File: config.mk
export PLATFORM = asap7
export DESIGN_NAME = string_assembler
export DESIGN_NICKNAME = d
export VERILOG_FILES = /design/src/rtl/string_pkg.sv /design/src/rtl/string_assembler_char_index_counter.sv /design/src/rtl/string_assembler.sv
export SDC_FILE = /design/constraint.sdc
export NUM_CORES = 1
export LEC_CHECK = 0
export BUFFER_PORTS_ARGS = -buffer_cell BUFx2_ASAP7_75t_R
export CORE_MARGIN = 0.5
export CORE_UTILIZATION = 40
export CORNER = BC
export CTS_CLUSTER_DIAMETER = 50
export CTS_CLUSTER_SIZE = 16
export DETAILED_ROUTE_END_ITERATION = 10
export PLACE_DENSITY = 0.65
export SYNTH_ARGS = -nofsm -noshare
export SYNTH_HDL_FRONTEND = slang
export SYNTH_SLANG_ARGS = --single-unit
File: constraint.sdc
# times in ps, capacitances in fF
create_clock -name clk -period 164 [get_ports clk]
set_clock_uncertainty 15 [all_clocks]
set_input_delay 32.8 -clock clk [delete_from_list [all_inputs] [get_ports clk]]
set_output_delay 32.8 -clock clk [all_outputs]
set_load 5 [all_outputs]
File: src/rtl/string_pkg.sv
// Shared string definitions for the string assembler and the downstream
// length stage: character/string widths, slot count and the assembler
// FSM state encoding.
package string_pkg;

  localparam int CHAR_W    = 8;
  localparam int MAX_CHARS = 8;
  localparam int STRING_W  = CHAR_W * MAX_CHARS;   // 64
  localparam int IDX_W     = $clog2(MAX_CHARS);    // 3
  localparam int COUNT_W   = $clog2(MAX_CHARS + 1); // 4, holds 0..8

  // FILL: collecting bytes. HOLD: completed string presented downstream.
  typedef enum logic {
    ST_FILL = 1'b0,
    ST_HOLD = 1'b1
  } asm_state_t;

  // Index of the last slot; a non-null byte written here completes a
  // string of full length with no terminator stored.
  localparam logic [IDX_W-1:0] LAST_IDX = IDX_W'(MAX_CHARS - 1);

endpackage : string_pkg

File: src/rtl/string_assembler_char_index_counter.sv
// char_index_counter: 3-bit write index for the string assembler slots.
// Clear has priority over increment; o_last flags the final slot.
module char_index_counter
  import string_pkg::*;
(
  input  logic             clk,
  input  logic             rst_n,
  input  logic             i_clear,
  input  logic             i_inc,
  output logic [IDX_W-1:0] o_idx,
  output logic             o_last
);

  logic [IDX_W-1:0] r_idx;

  // Index register: reset/clear to slot 0, otherwise advance on each stored byte.
  // Incrementing from the last slot wraps to 0; the assembler is in HOLD then
  // and always clears the index before filling again.
  always_ff @(posedge clk) begin
    if (!rst_n) begin
      r_idx <= '0;
    end else if (i_clear) begin
      r_idx <= '0;
    end else if (i_inc) begin
      r_idx <= r_idx + 1'b1;
    end
  end

  assign o_idx  = r_idx;
  assign o_last = (r_idx == LAST_IDX);

endmodule : char_index_counter

File: src/rtl/string_assembler.sv
// string_assembler: collects bytes into an 8-slot string, terminated by
// NULL_CHAR or by the eighth byte, and presents it as one 64-bit word.
// Optional feature macro: STRING_ASSEMBLER_COUNT_EN adds out_count, the
// number of non-null characters held.
//
// Handshakes: a byte moves on a rising edge where in_valid & in_ready;
// a string moves on a rising edge where out_valid & out_ready. in_ready
// is high only in FILL and out_valid only in HOLD, so neither depends
// combinationally on the other side. flush and rst_n override both.
module string_assembler
  import string_pkg::*;
#(
  parameter logic [7:0] NULL_CHAR = 8'h00
)
(
  input  logic        clk,
  input  logic        rst_n,
  input  logic [7:0]  in_char,
  input  logic        in_valid,
  output logic        in_ready,
  input  logic        flush,
  output logic [63:0] out_string,
  output logic        out_valid,
  input  logic        out_ready
`ifdef STRING_ASSEMBLER_COUNT_EN
  ,
  output logic [3:0]  out_count
`endif
);

  asm_state_t             r_state;
  asm_state_t             w_next_state;
  logic [CHAR_W-1:0]      r_slots [MAX_CHARS];
  logic [IDX_W-1:0]       w_idx;
  logic                   w_last;
  logic                   w_in_ready;
  logic                   w_out_valid;
  logic                   w_accept;
  logic                   w_is_null;
  logic                   w_store;
  logic                   w_terminate;
  logic                   w_xfer;
  logic                   w_clear;
  logic [STRING_W-1:0]    w_string;

  // Qualified events; flush suppresses both the byte accept and the transfer.
  assign w_accept    = in_valid & w_in_ready & ~flush;
  assign w_is_null   = (in_char == NULL_CHAR);
  assign w_store     = w_accept & ~w_is_null;
  assign w_terminate = w_accept & (w_is_null | w_last);
  assign w_xfer      = w_out_valid & out_ready & ~flush;
  assign w_clear     = flush | w_xfer;

  char_index_counter u_idx (
    .clk     (clk),
    .rst_n   (rst_n),
    .i_clear (w_clear),
    .i_inc   (w_store),
    .o_idx   (w_idx),
    .o_last  (w_last)
  );

  // FSM state register.
  always_ff @(posedge clk) begin
    if (!rst_n) begin
      r_state <= ST_FILL;
    end else begin
      r_state <= w_next_state;
    end
  end

  // FSM next state: terminator or eighth byte enters HOLD, transfer or flush returns to FILL.
  always_comb begin
    w_next_state = r_state;
    if (flush) begin
      w_next_state = ST_FILL;
    end else begin
      case (r_state)
        ST_FILL: if (w_terminate) w_next_state = ST_HOLD;
        ST_HOLD: if (out_ready)   w_next_state = ST_FILL;
        default:                  w_next_state = ST_FILL;
      endcase
    end
  end

  // FSM outputs: purely state-decoded, so no same-cycle input-to-output path.
  always_comb begin
    w_in_ready  = 1'b0;
    w_out_valid = 1'b0;
    case (r_state)
      ST_FILL: w_in_ready  = 1'b1;
      ST_HOLD: w_out_valid = 1'b1;
      default: w_in_ready  = 1'b1;
    endcase
  end

  assign in_ready  = w_in_ready;
  assign out_valid = w_out_valid;

  // Slot registers: all slots return to NULL_CHAR on reset/flush/transfer, so
  // slots at or beyond the index already read as padding when a terminator arrives.
  always_ff @(posedge clk) begin
    if (!rst_n || w_clear) begin
      for (int k = 0; k < MAX_CHARS; k++) begin
        r_slots[k] <= NULL_CHAR;
      end
    end else if (w_store) begin
      r_slots[w_idx] <= in_char;
    end
  end

  // Pack slots little-end first: slot 0 lands in bits [7:0].
  always_comb begin
    w_string = '0;
    for (int k = 0; k < MAX_CHARS; k++) begin
      w_string[k*CHAR_W +: CHAR_W] = r_slots[k];
    end
  end

  assign out_string = w_string;

`ifdef STRING_ASSEMBLER_COUNT_EN
  logic [COUNT_W-1:0] r_count;

  // Non-null character count, tracking the slot writes one for one.
  always_ff @(posedge clk) begin
    if (!rst_n || w_clear) begin
      r_count <= '0;
    end else if (w_store) begin
      r_count <= r_count + 1'b1;
    end
  end

  assign out_count = r_count;
`endif

endmodule : string_assembler
==> metrics.txt, run 1 <==
die width 11.7 um; final net count 497; Initial Utilization 41.1%; core area 112 um2; Ys Warns 1; failing checks setup timing; min Tclk post-route 176 ps; P&R area growth vs syn 28.7%; DRT Wirelength 1.05 mm; I/O Buffers 78; first-pass GRT wire length 1.63 mm; most frequent cells in the layout 71 x INVx1, 67 x DFFHQNx1, 59 x AO21x1; Ant. Diodes 0; number of fill cells in the layout 625; Die ar. 138 um2; post-synth net total 395; largest net degree at the start of global routing 19; DR iter-0 viols 67; MaxCap Viol Count 0; GRT Total Usage 9.43%; Power Dens Cells 20,100 nW/um2; f_max 5.67 GHz; CP Capture Type flop; H-tree Lvls 3; Synth area leader DFFHQNx1; drt via density 6.59; DR WL/cell 1.86 um; Yosys cell types 25; die span in y 11.7 um; Layout Utilization 52.9%; CP Class reg -> reg; clock slew at reported path FFs 15 ps; TritonCTS Buffers 9; CTS tree done; CTS root buf BUFx4; DRC viols 0; synthesized area 46.0 um2; Synth Instances 382; Syn Area/Cell 0.120 um2; most common cell after layout, fill and taps aside INVx1; Peak VDD IR 6.72 mV; CP arrival 200 ps; Hold Path Class in -> reg; FF+latch count, synth 68; CTS Buffer Depth 2; critical path startpoint category flop; ranking of synthesized cells by area DFFHQNx1 43%, AND4x1 12%, AO21x1 11%; RSZ-0062 raised after global routing true; Async SR Flop Fraction 0%; DP Worst Slack -23.5 ps; Multi-input gate area 20.6 um2; via count 3,730; post-detailed-route count of antenna-violating nets 0; top-area cell type share of the netlist area 43.1%; vias in the first global route 3,403; Ports 79; sequential cell area 19.8 um2; Final Cycle Share 108%; GRT overflow 0; Cell Rows 39; layout cell share with drive strength beyond 1 44.3%; WP data required 188 ps; Slew Limit Headroom 85.4%; Post-DP HPWL 695 um; Slew Limit Fails 0; Synth Flop Type DFFHQNx1; final setup vio count 66; sequential share of the synthesized area 43.1%; clock latency on the worst-skew pair 45 ps; Tightest Pin Transition 46.6 ps; CTS sink count 68; Hold Vio Cnt, Final 0; leakage 0.0446 uW; CP max FO 10; GP Congestion 0.535; outcome finished, violations left; post-route setup slack -12.4 ps; Pre-antenna DRT Iters 4
## cell usage after synthesis (2+ instances only)
| cell type | instances |
|---|---|
| OR4x1 | 2 |
| AO32x1 | 8 |
| NAND2x1 | 3 |
| OR3x1 | 3 |
| BUFx2 | 26 |
| AND2x2 | 49 |
| AO21x1 | 59 |
| NAND3x1 | 6 |
| BUFx3 | 7 |
| AND3x1 | 3 |
| BUFx6f | 2 |
| AND4x1 | 54 |
| INVx1 | 72 |
| DFFHQNx1 | 68 |
| OA211x2 | 10 |
## final timing paths
check | start | end | slack [ps] | cells after the start
setup / recovery | r_state$_SDFF_PP0_ | r_slots[6][0]$_SDFFCE_PN0P_ | -12 | 5
hold / removal | in_valid | r_state$_SDFF_PP0_ | 4 | 2
setup reg to reg | r_state$_SDFF_PP0_ | r_slots[6][0]$_SDFFCE_PN0P_ | -12 | 5
hold reg to reg | r_slots[7][7]$_SDFFCE_PN0P_ | r_slots[7][7]$_SDFFCE_PN0P_ | 32 | 2
## timing repair
action | 4_1_cts | 5_1_grt
gates cloned | 10 | 0
setup endpoints to repair | 53 | 93
hold buffers | 0 | 0
pin swaps | 1 | 5
setup buffers | 2 | 1
resized for setup | 32 | 28
## logic make-up after synthesis
group / after synthesis / share of synthesized area (%)
AO/OA/AOI/OAI: 79 / 16.2
AND/OR/NAND/NOR: 125 / 26.8
flip-flops: 68 / 43.1
buffers and inverters: 110 / 13.9
## state kept, by name, indices dropped and copies added, names as in the netlist
name,count
u_idx.o_idx,3
r_state,1
r_slots,64
## power breakdown
| group | leakage [uW] | internal [uW] | switching (uW) |
|---|---|---|---|
| combinational | 0.0319 | 36.5 | 51.9 |
| sequential | 0.0113 | 627 | 0.987 |
| clock | 0.00140 | 257 | 218 |
## routing by layer
layer / part of all wire, % / up-vias / global-route usage [%] / routed length (um)
M1: - / 1481 / - / -
M2: 39 / 1948 / 22.9 / 409
M3: 48 / 258 / 18.3 / 506
M4: 10 / 43 / 2.41 / 109
M5: 2.4 / 0 / 2.55 / 25
M6: 0 / 0 / 0 / 0
M7: 0 / - / 0 / 0
## area by class of cell
class	count	share of cell area [%]
clock buffers	15	2.98
multi-input cells	207	34.8
repair buffers	125	19.4
flip-flops and latches	68	33.5
well taps	78	3.84
inverters	73	5.44
## metrics by stage
step / hold WS, ps / std cells / TNS [ps] / total power, uW / area (um2)
detailed placement: 30.9 / 538 / -1416 / 726 / 54.9
CTS: 2.78 / 565 / -500 / 1190 / 58.7
global route: 2.05 / 566 / -821 / 1210 / 59.2
floorplan: 31.9 / 382 / -1265 / 715 / 48.0
global placement: 30.9 / 538 / -1360 / 726 / 54.9
finish: 3.54 / 566 / -639 / 1190 / 59.2
## critical path, cell delays in order (launching register included)
cell and delay (ps):
DFFHQNx2 44, BUFx4f 18, AND4x2 35, BUFx6f 20, AND4x1 24, AO21x1 12
(Power assumes the default switching activity.)
==> inputs of run 2 (changes only) <==
--- a/config.mk
+++ b/config.mk
@@ -7,12 +7,12 @@
 export LEC_CHECK = 0
 export BUFFER_PORTS_ARGS = -buffer_cell BUFx2_ASAP7_75t_R
 export CORE_MARGIN = 0.5
-export CORE_UTILIZATION = 40
+export CORE_UTILIZATION = 50
 export CORNER = BC
 export CTS_CLUSTER_DIAMETER = 50
 export CTS_CLUSTER_SIZE = 16
 export DETAILED_ROUTE_END_ITERATION = 10
-export PLACE_DENSITY = 0.65
+export PLACE_DENSITY = 0.78
 export SYNTH_ARGS = -nofsm -noshare
 export SYNTH_HDL_FRONTEND = slang
 export SYNTH_SLANG_ARGS = --single-unit
==> run 2 against run 1 <==
The run still ends with setup timing unresolved. Die area decreased by 18%. Highest routed layer unchanged. Final area increased by 3.7%. Register-to-register slack got worse by 3 ps.
==> metrics.txt, run 2 (synthesis results as in run 1) <==
WHS 2.60 ps (-0.944 ps); H-tree Lvls 3 (unchanged); outcome finished, violations left; critical path startpoint category flop; FF-to-FF path depth 5 (unchanged); setup TNS -742 ps (-102 ps); DRT Wirelength 996 um (-5.1%); WP data required 195 ps (+7 ps); most frequent cells in the layout 100 x BUFx3, 71 x INVx1, 67 x DFFHQNx1; final net count 508 (+2.2%); worst hold start in_char[4]; Hold EP r_slots[7][4]$_SDFFCE_PN0P_; Post-DP HPWL 650 um (-6.5%); CP Capture Type flop; CP Class reg -> reg; GRT overflow 0 (unchanged); Crit path max-delay family compound AO/OA/AOI/OAI gates; Final Cell Area 61.4 um2 (+3.7%); layout cell share with drive strength beyond 1 46.6% (+2.3 points); P&R area growth vs syn 33.5%; Slew Limit Fails 0 (unchanged); largest reg by FF count r_slots; Die ar. 112 um2 (-18%); Critical Path Max Stage Delay 48 ps (+4 ps); via count 3,769 (+1.0%); Slowest cell on crit path DFFHQNx2; cell count of the worst hold path 3 (+1); largest net degree at the start of global routing 30 (+11); leakage 0.0482 uW (+8.1%); die span in y 10.6 um (-9.7%); I/O Buffers 78 (unchanged); Slew Limit Headroom 82.1% (-3.3 points); crit path buf inv count 2 (unchanged); post-detailed-route count of antenna-violating nets 0 (unchanged); CTS root buf BUFx2; Peak VDD IR 8.07 mV (+20%); CTS sink count 68 (unchanged); DRC viols 0 (unchanged); CP max FO 6 (-4); Hold Path Class in -> reg; Final Cycle Share 109% (+1.9 points); Cells after DPL 526 (-2.2%); min Tclk post-route 179 ps (+3.06 ps); clock slew at reported path FFs 26 ps (+10 ps); GRT Total Usage 11.1% (+1.6 points); Tightest Pin Transition 57.2 ps (+10.6 ps); GP Congestion 0.540 (+0.86%); failing checks setup timing; M3 Use GR 21.9% (+3.6 points); Pre-antenna DRT Iters 4 (unchanged); Ant. Diodes 0 (unchanged); core area 89.8 um2 (-20%); CTS Buffer Depth 2 (unchanged); Reg-to-Reg Start r_state$_SDFF_PP0_; Post-Layout Cell Count 570 (+0.71%); Power Dens Cells 20,400 nW/um2 (+1.6%); Hold Vio Cnt, Final 0 (unchanged); DP Worst Slack -28.6 ps (-5.09 ps); final setup vio count 68 (+3.0%); max reg flops 64 (unchanged); most common cell after layout, fill and taps aside BUFx3; CP arrival 210 ps (+10 ps); DR WL/cell 1.75 um (-5.8%); MaxCap Viol Count 0 (unchanged); Area after DPL 54.2 um2 (-1.2%); drt via density 6.61 (+0.34%); M4 Usage GRT 3.27% (+0.86 points); grt M2 use 25.3% (+2.4 points); GRT busiest layer M2; R2R Setup Slk -15 ps (-3 ps); post-route setup slack -15.5 ps (-3.06 ps); vias in the first global route 3,432 (+0.85%); clock latency on the worst-skew pair 46 ps (about the same); RSZ-0062 raised after global routing true; die width 10.6 um (-9.7%); Ports 79 (unchanged); Cell Chain, Critical Path BUFx3, OA211x2, BUFx3, OA211x2, AO21x1; Initial Utilization 51.2% (+10 points); RR Endpoint r_slots[3][7]$_SDFFCE_PN0P_; Cell Rows 35 (-10%); CTS tree done; first-pass GRT wire length 1.58 mm (-3.0%); TritonCTS Buffers 9 (unchanged); DR iter-0 viols 74 (+10%); f_max 5.57 GHz (-1.7%)
run 2: cell count changes in the layout (fill, tap and decap cells not counted), sizes merged:
cell   before  now
BUF       140  152
INV        73   75
OA211      12   10
run 2: worst reg2reg max path, stage delays in order, from the launching register on:
cell	delay, ps
DFFHQNx2	48
BUFx3	18
OA211x2	34
BUFx3	22
OA211x2	26
AO21x1	16
run 2: metal layers:
metal	up-vias	routed length [um]
M6	0	0
M1	1494	-
M2	1938	366
M7	-	0
M5	0	34
M3	286	487
M4	51	107
run 2: worst max-delay path by stage:
stage / start / to / depth (start not counted)
CTS: r_state$_SDFF_PP0_ / out_valid / 3
finish: r_state$_SDFF_PP0_ / r_slots[3][7]$_SDFFCE_PN0P_ / 5
floorplan: r_state$_SDFF_PP0_ / r_slots[1][0]$_SDFFCE_PN0P_ / 6
global placement: in_char[7] / r_slots[5][5]$_SDFFCE_PN0P_ / 5
global route: r_state$_SDFF_PP0_ / out_valid / 3
detailed placement: in_char[7] / r_slots[5][2]$_SDFFCE_PN0P_ / 5
run 2: area by class of cell:
class,instances,area [um2]
multi-input cells,205,20.9
repair buffers,138,13.3
clock inverters,2,0.204
clock buffers,14,1.91
fillers,474,28.4
well taps,70,2.04
inverters,73,3.25
flip-flops and latches,68,19.8
run 2: what timing repair did:
item,4_1_cts,5_1_grt
pin swaps,9,2
endpoints found under the hold margin,1,0
gates resized for setup,48,65
setup buffers,7,9
hold buffers,1,0
endpoints found under the setup margin,68,134
cloned,10,1
run 2: power breakdown:
| part | total (uW) | switching (uW) | leakage, uW | internal (uW) |
|---|---|---|---|---|
| clock network | 542 | 240 | 0.00178 | 302 |
| registers | 625 | 1.01 | 0.0113 | 624 |
| logic | 87.7 | 50.8 | 0.0352 | 36.9 |
run 2: metrics by stage:
step           total power [uW]  utilization, %
3_3_place_gp                721            60.4
2_1_floorplan               715               -
5_1_grt                    1280            68.4
3_5_place_dp                722            60.4
4_1_cts                    1250            66.4
6_report                   1250            68.4
==> inputs of run 3 (changes only) <==
--- a/config.mk
+++ b/config.mk
@@ -6,6 +6,7 @@
 export NUM_CORES = 1
 export LEC_CHECK = 0
 export BUFFER_PORTS_ARGS = -buffer_cell BUFx2_ASAP7_75t_R
+export CORE_ASPECT_RATIO = 0.9
 export CORE_MARGIN = 0.5
 export CORE_UTILIZATION = 50
 export CORNER = BC
==> run 3 against run 2 <==
The run still ends with setup timing unresolved. First-iteration DRC count decreased by 27%. Sequential cell count is the same. Worst setup slack better by 0.65 ps. Register-to-register slack about the same. Final cell count is 2.3% lower. Largest cell class unchanged.
==> metrics.txt, run 3 (synthesis results as in run 1) <==
H-tree Lvls 3 (unchanged); DRT Wirelength 995 um (-0.10%); largest net degree at the start of global routing 21 (-30%); Die ar. 112 um2 (about the same); CTS root buf BUFx2; drt via density 6.78 (+2.6%); FF-to-FF path depth 5 (unchanged); cell count of the worst hold path 3 (unchanged); Cell Rows 33 (-5.7%); TritonCTS Buffers 9 (unchanged); clock latency on the worst-skew pair 46 ps (about the same); Initial Utilization 51.4% (+0.18 points); core area 89.5 um2 (-0.36%); Tightest Pin Transition 47.7 ps (-9.44 ps); Final Cycle Share 109% (-0.40 points); Final Cell Area 59.5 um2 (-3.2%); outcome finished, violations left; CTS sink count 68 (unchanged); GP Congestion 0.559 (+3.6%); WP data required 187 ps (-8 ps); CP Capture Type flop; post-route setup slack -14.8 ps (+0.651 ps); min Tclk post-route 179 ps (-0.651 ps); failing checks setup timing; Area after DPL 53.9 um2 (-0.70%); vias in the first global route 3,481 (+1.4%); Pre-antenna DRT Iters 4 (unchanged); Hold Vio Cnt, Final 0 (unchanged); final setup vio count 68 (unchanged); CP Class reg -> reg; Peak VDD IR 6.07 mV (-25%); DR iter-0 viols 54 (-27%); final net count 499 (-1.8%); most common cell after layout, fill and taps aside BUFx3; DR WL/cell 1.79 um (+2.2%); I/O Buffers 78 (unchanged); RSZ-0062 raised after global routing true; f_max 5.59 GHz (+0.36%); die width 11.1 um (+4.9%); CTS tree done; largest reg by FF count r_slots; Post-DP HPWL 654 um (+0.52%); post-detailed-route count of antenna-violating nets 0 (unchanged); MaxCap Viol Count 0 (unchanged); leakage 0.0459 uW (-4.7%); Slew Limit Headroom 85.1% (+2.9 points); critical path startpoint category flop; CP max FO 7 (+1); most frequent cells in the layout 95 x BUFx3, 71 x INVx1, 67 x DFFHQNx1; via count 3,778 (+0.24%); Ports 79 (unchanged); max reg flops 64 (unchanged); first-pass GRT wire length 1.58 mm (-0.13%); Hold Path Class in -> reg; CP arrival 202 ps (-9 ps); GRT Total Usage 11.0% (-0.060 points); Power Dens Cells 18,400 nW/um2 (-9.7%); Layout Utilization 66.4% (-2.0 points); GRT overflow 0 (unchanged); DRC viols 0 (unchanged); die span in y 10.1 um (-4.6%); layout cell share with drive strength beyond 1 44.8% (-1.8 points); Ant. Diodes 0 (unchanged); CTS Buffer Depth 2 (unchanged); Slew Limit Fails 0 (unchanged); P&R area growth vs syn 29.2%; clock slew at reported path FFs 27 ps (about the same)
run 3: cell count changes in the layout (fill, tap and decap cells not counted), sizes merged:
cell / change
INV: +1
OA211: +1
BUF: -11
run 3: area by class of cell:
type                       count  area, um2
fill                         517       30.0
multi-input combinational    206       20.7
sequential                    68       19.8
timing repair buffer         128       12.3
inverter                      73       3.25
tap                           66       1.92
clock buffer                  13       1.20
clock inverter                 3      0.219
run 3: final timing paths:
check	start	end	slack [ps]
worst min-delay path	in_char[2]	r_slots[7][2]$_SDFFCE_PN0P_	2
worst max register to register	r_state$_SDFF_PP0_	r_slots[0][2]$_SDFFCE_PN0P_	-15
worst min register to register	r_slots[7][3]$_SDFFCE_PN0P_	r_slots[7][3]$_SDFFCE_PN0P_	32
worst max-delay path	r_state$_SDFF_PP0_	r_slots[0][2]$_SDFFCE_PN0P_	-15
run 3: timing repair:
action	4_1_cts	5_1_grt
setup buffers	4	12
hold buffers	0	0
pin swaps	3	5
gates cloned	5	1
setup endpoints to repair	59	134
resized for setup	26	71
run 3: where the power goes:
| part | total (uW) | switching [uW] | leakage, uW | internal, uW |
|---|---|---|---|---|
| clock network | 388 | 228 | 0.000984 | 160 |
| logic | 84.4 | 50.2 | 0.0337 | 34.2 |
| registers | 624 | 1.01 | 0.0113 | 623 |
run 3: layer usage:
metal  wire length [um]  global-route usage (%)
M7                    0                       0
M6                    0                       0
M5                   35                    3.12
M4                  124                    3.39
M3                  470                    21.8
M2                  364                    25.4
run 3: per-stage QoR:
step	instances	setup TNS, ps	total power [uW]	setup slack, ps	hold slack [ps]
floorplan	382	-1265	715	-21.6	31.9
global placement	519	-1325	721	-22.5	31.0
detailed placement	519	-1409	722	-25.0	30.8
CTS	544	-556	1090	-12.4	0.964
global route	557	-942	1120	-16.6	0.296
finish	557	-798	1100	-14.8	1.86
run 3: worst max-delay path: stages, from the launching register on:
cell	delay (ps)
DFFHQNx2	46
BUFx3	19
AND4x2	35
BUFx6f	18
AND4x1	23
AO21x1	13
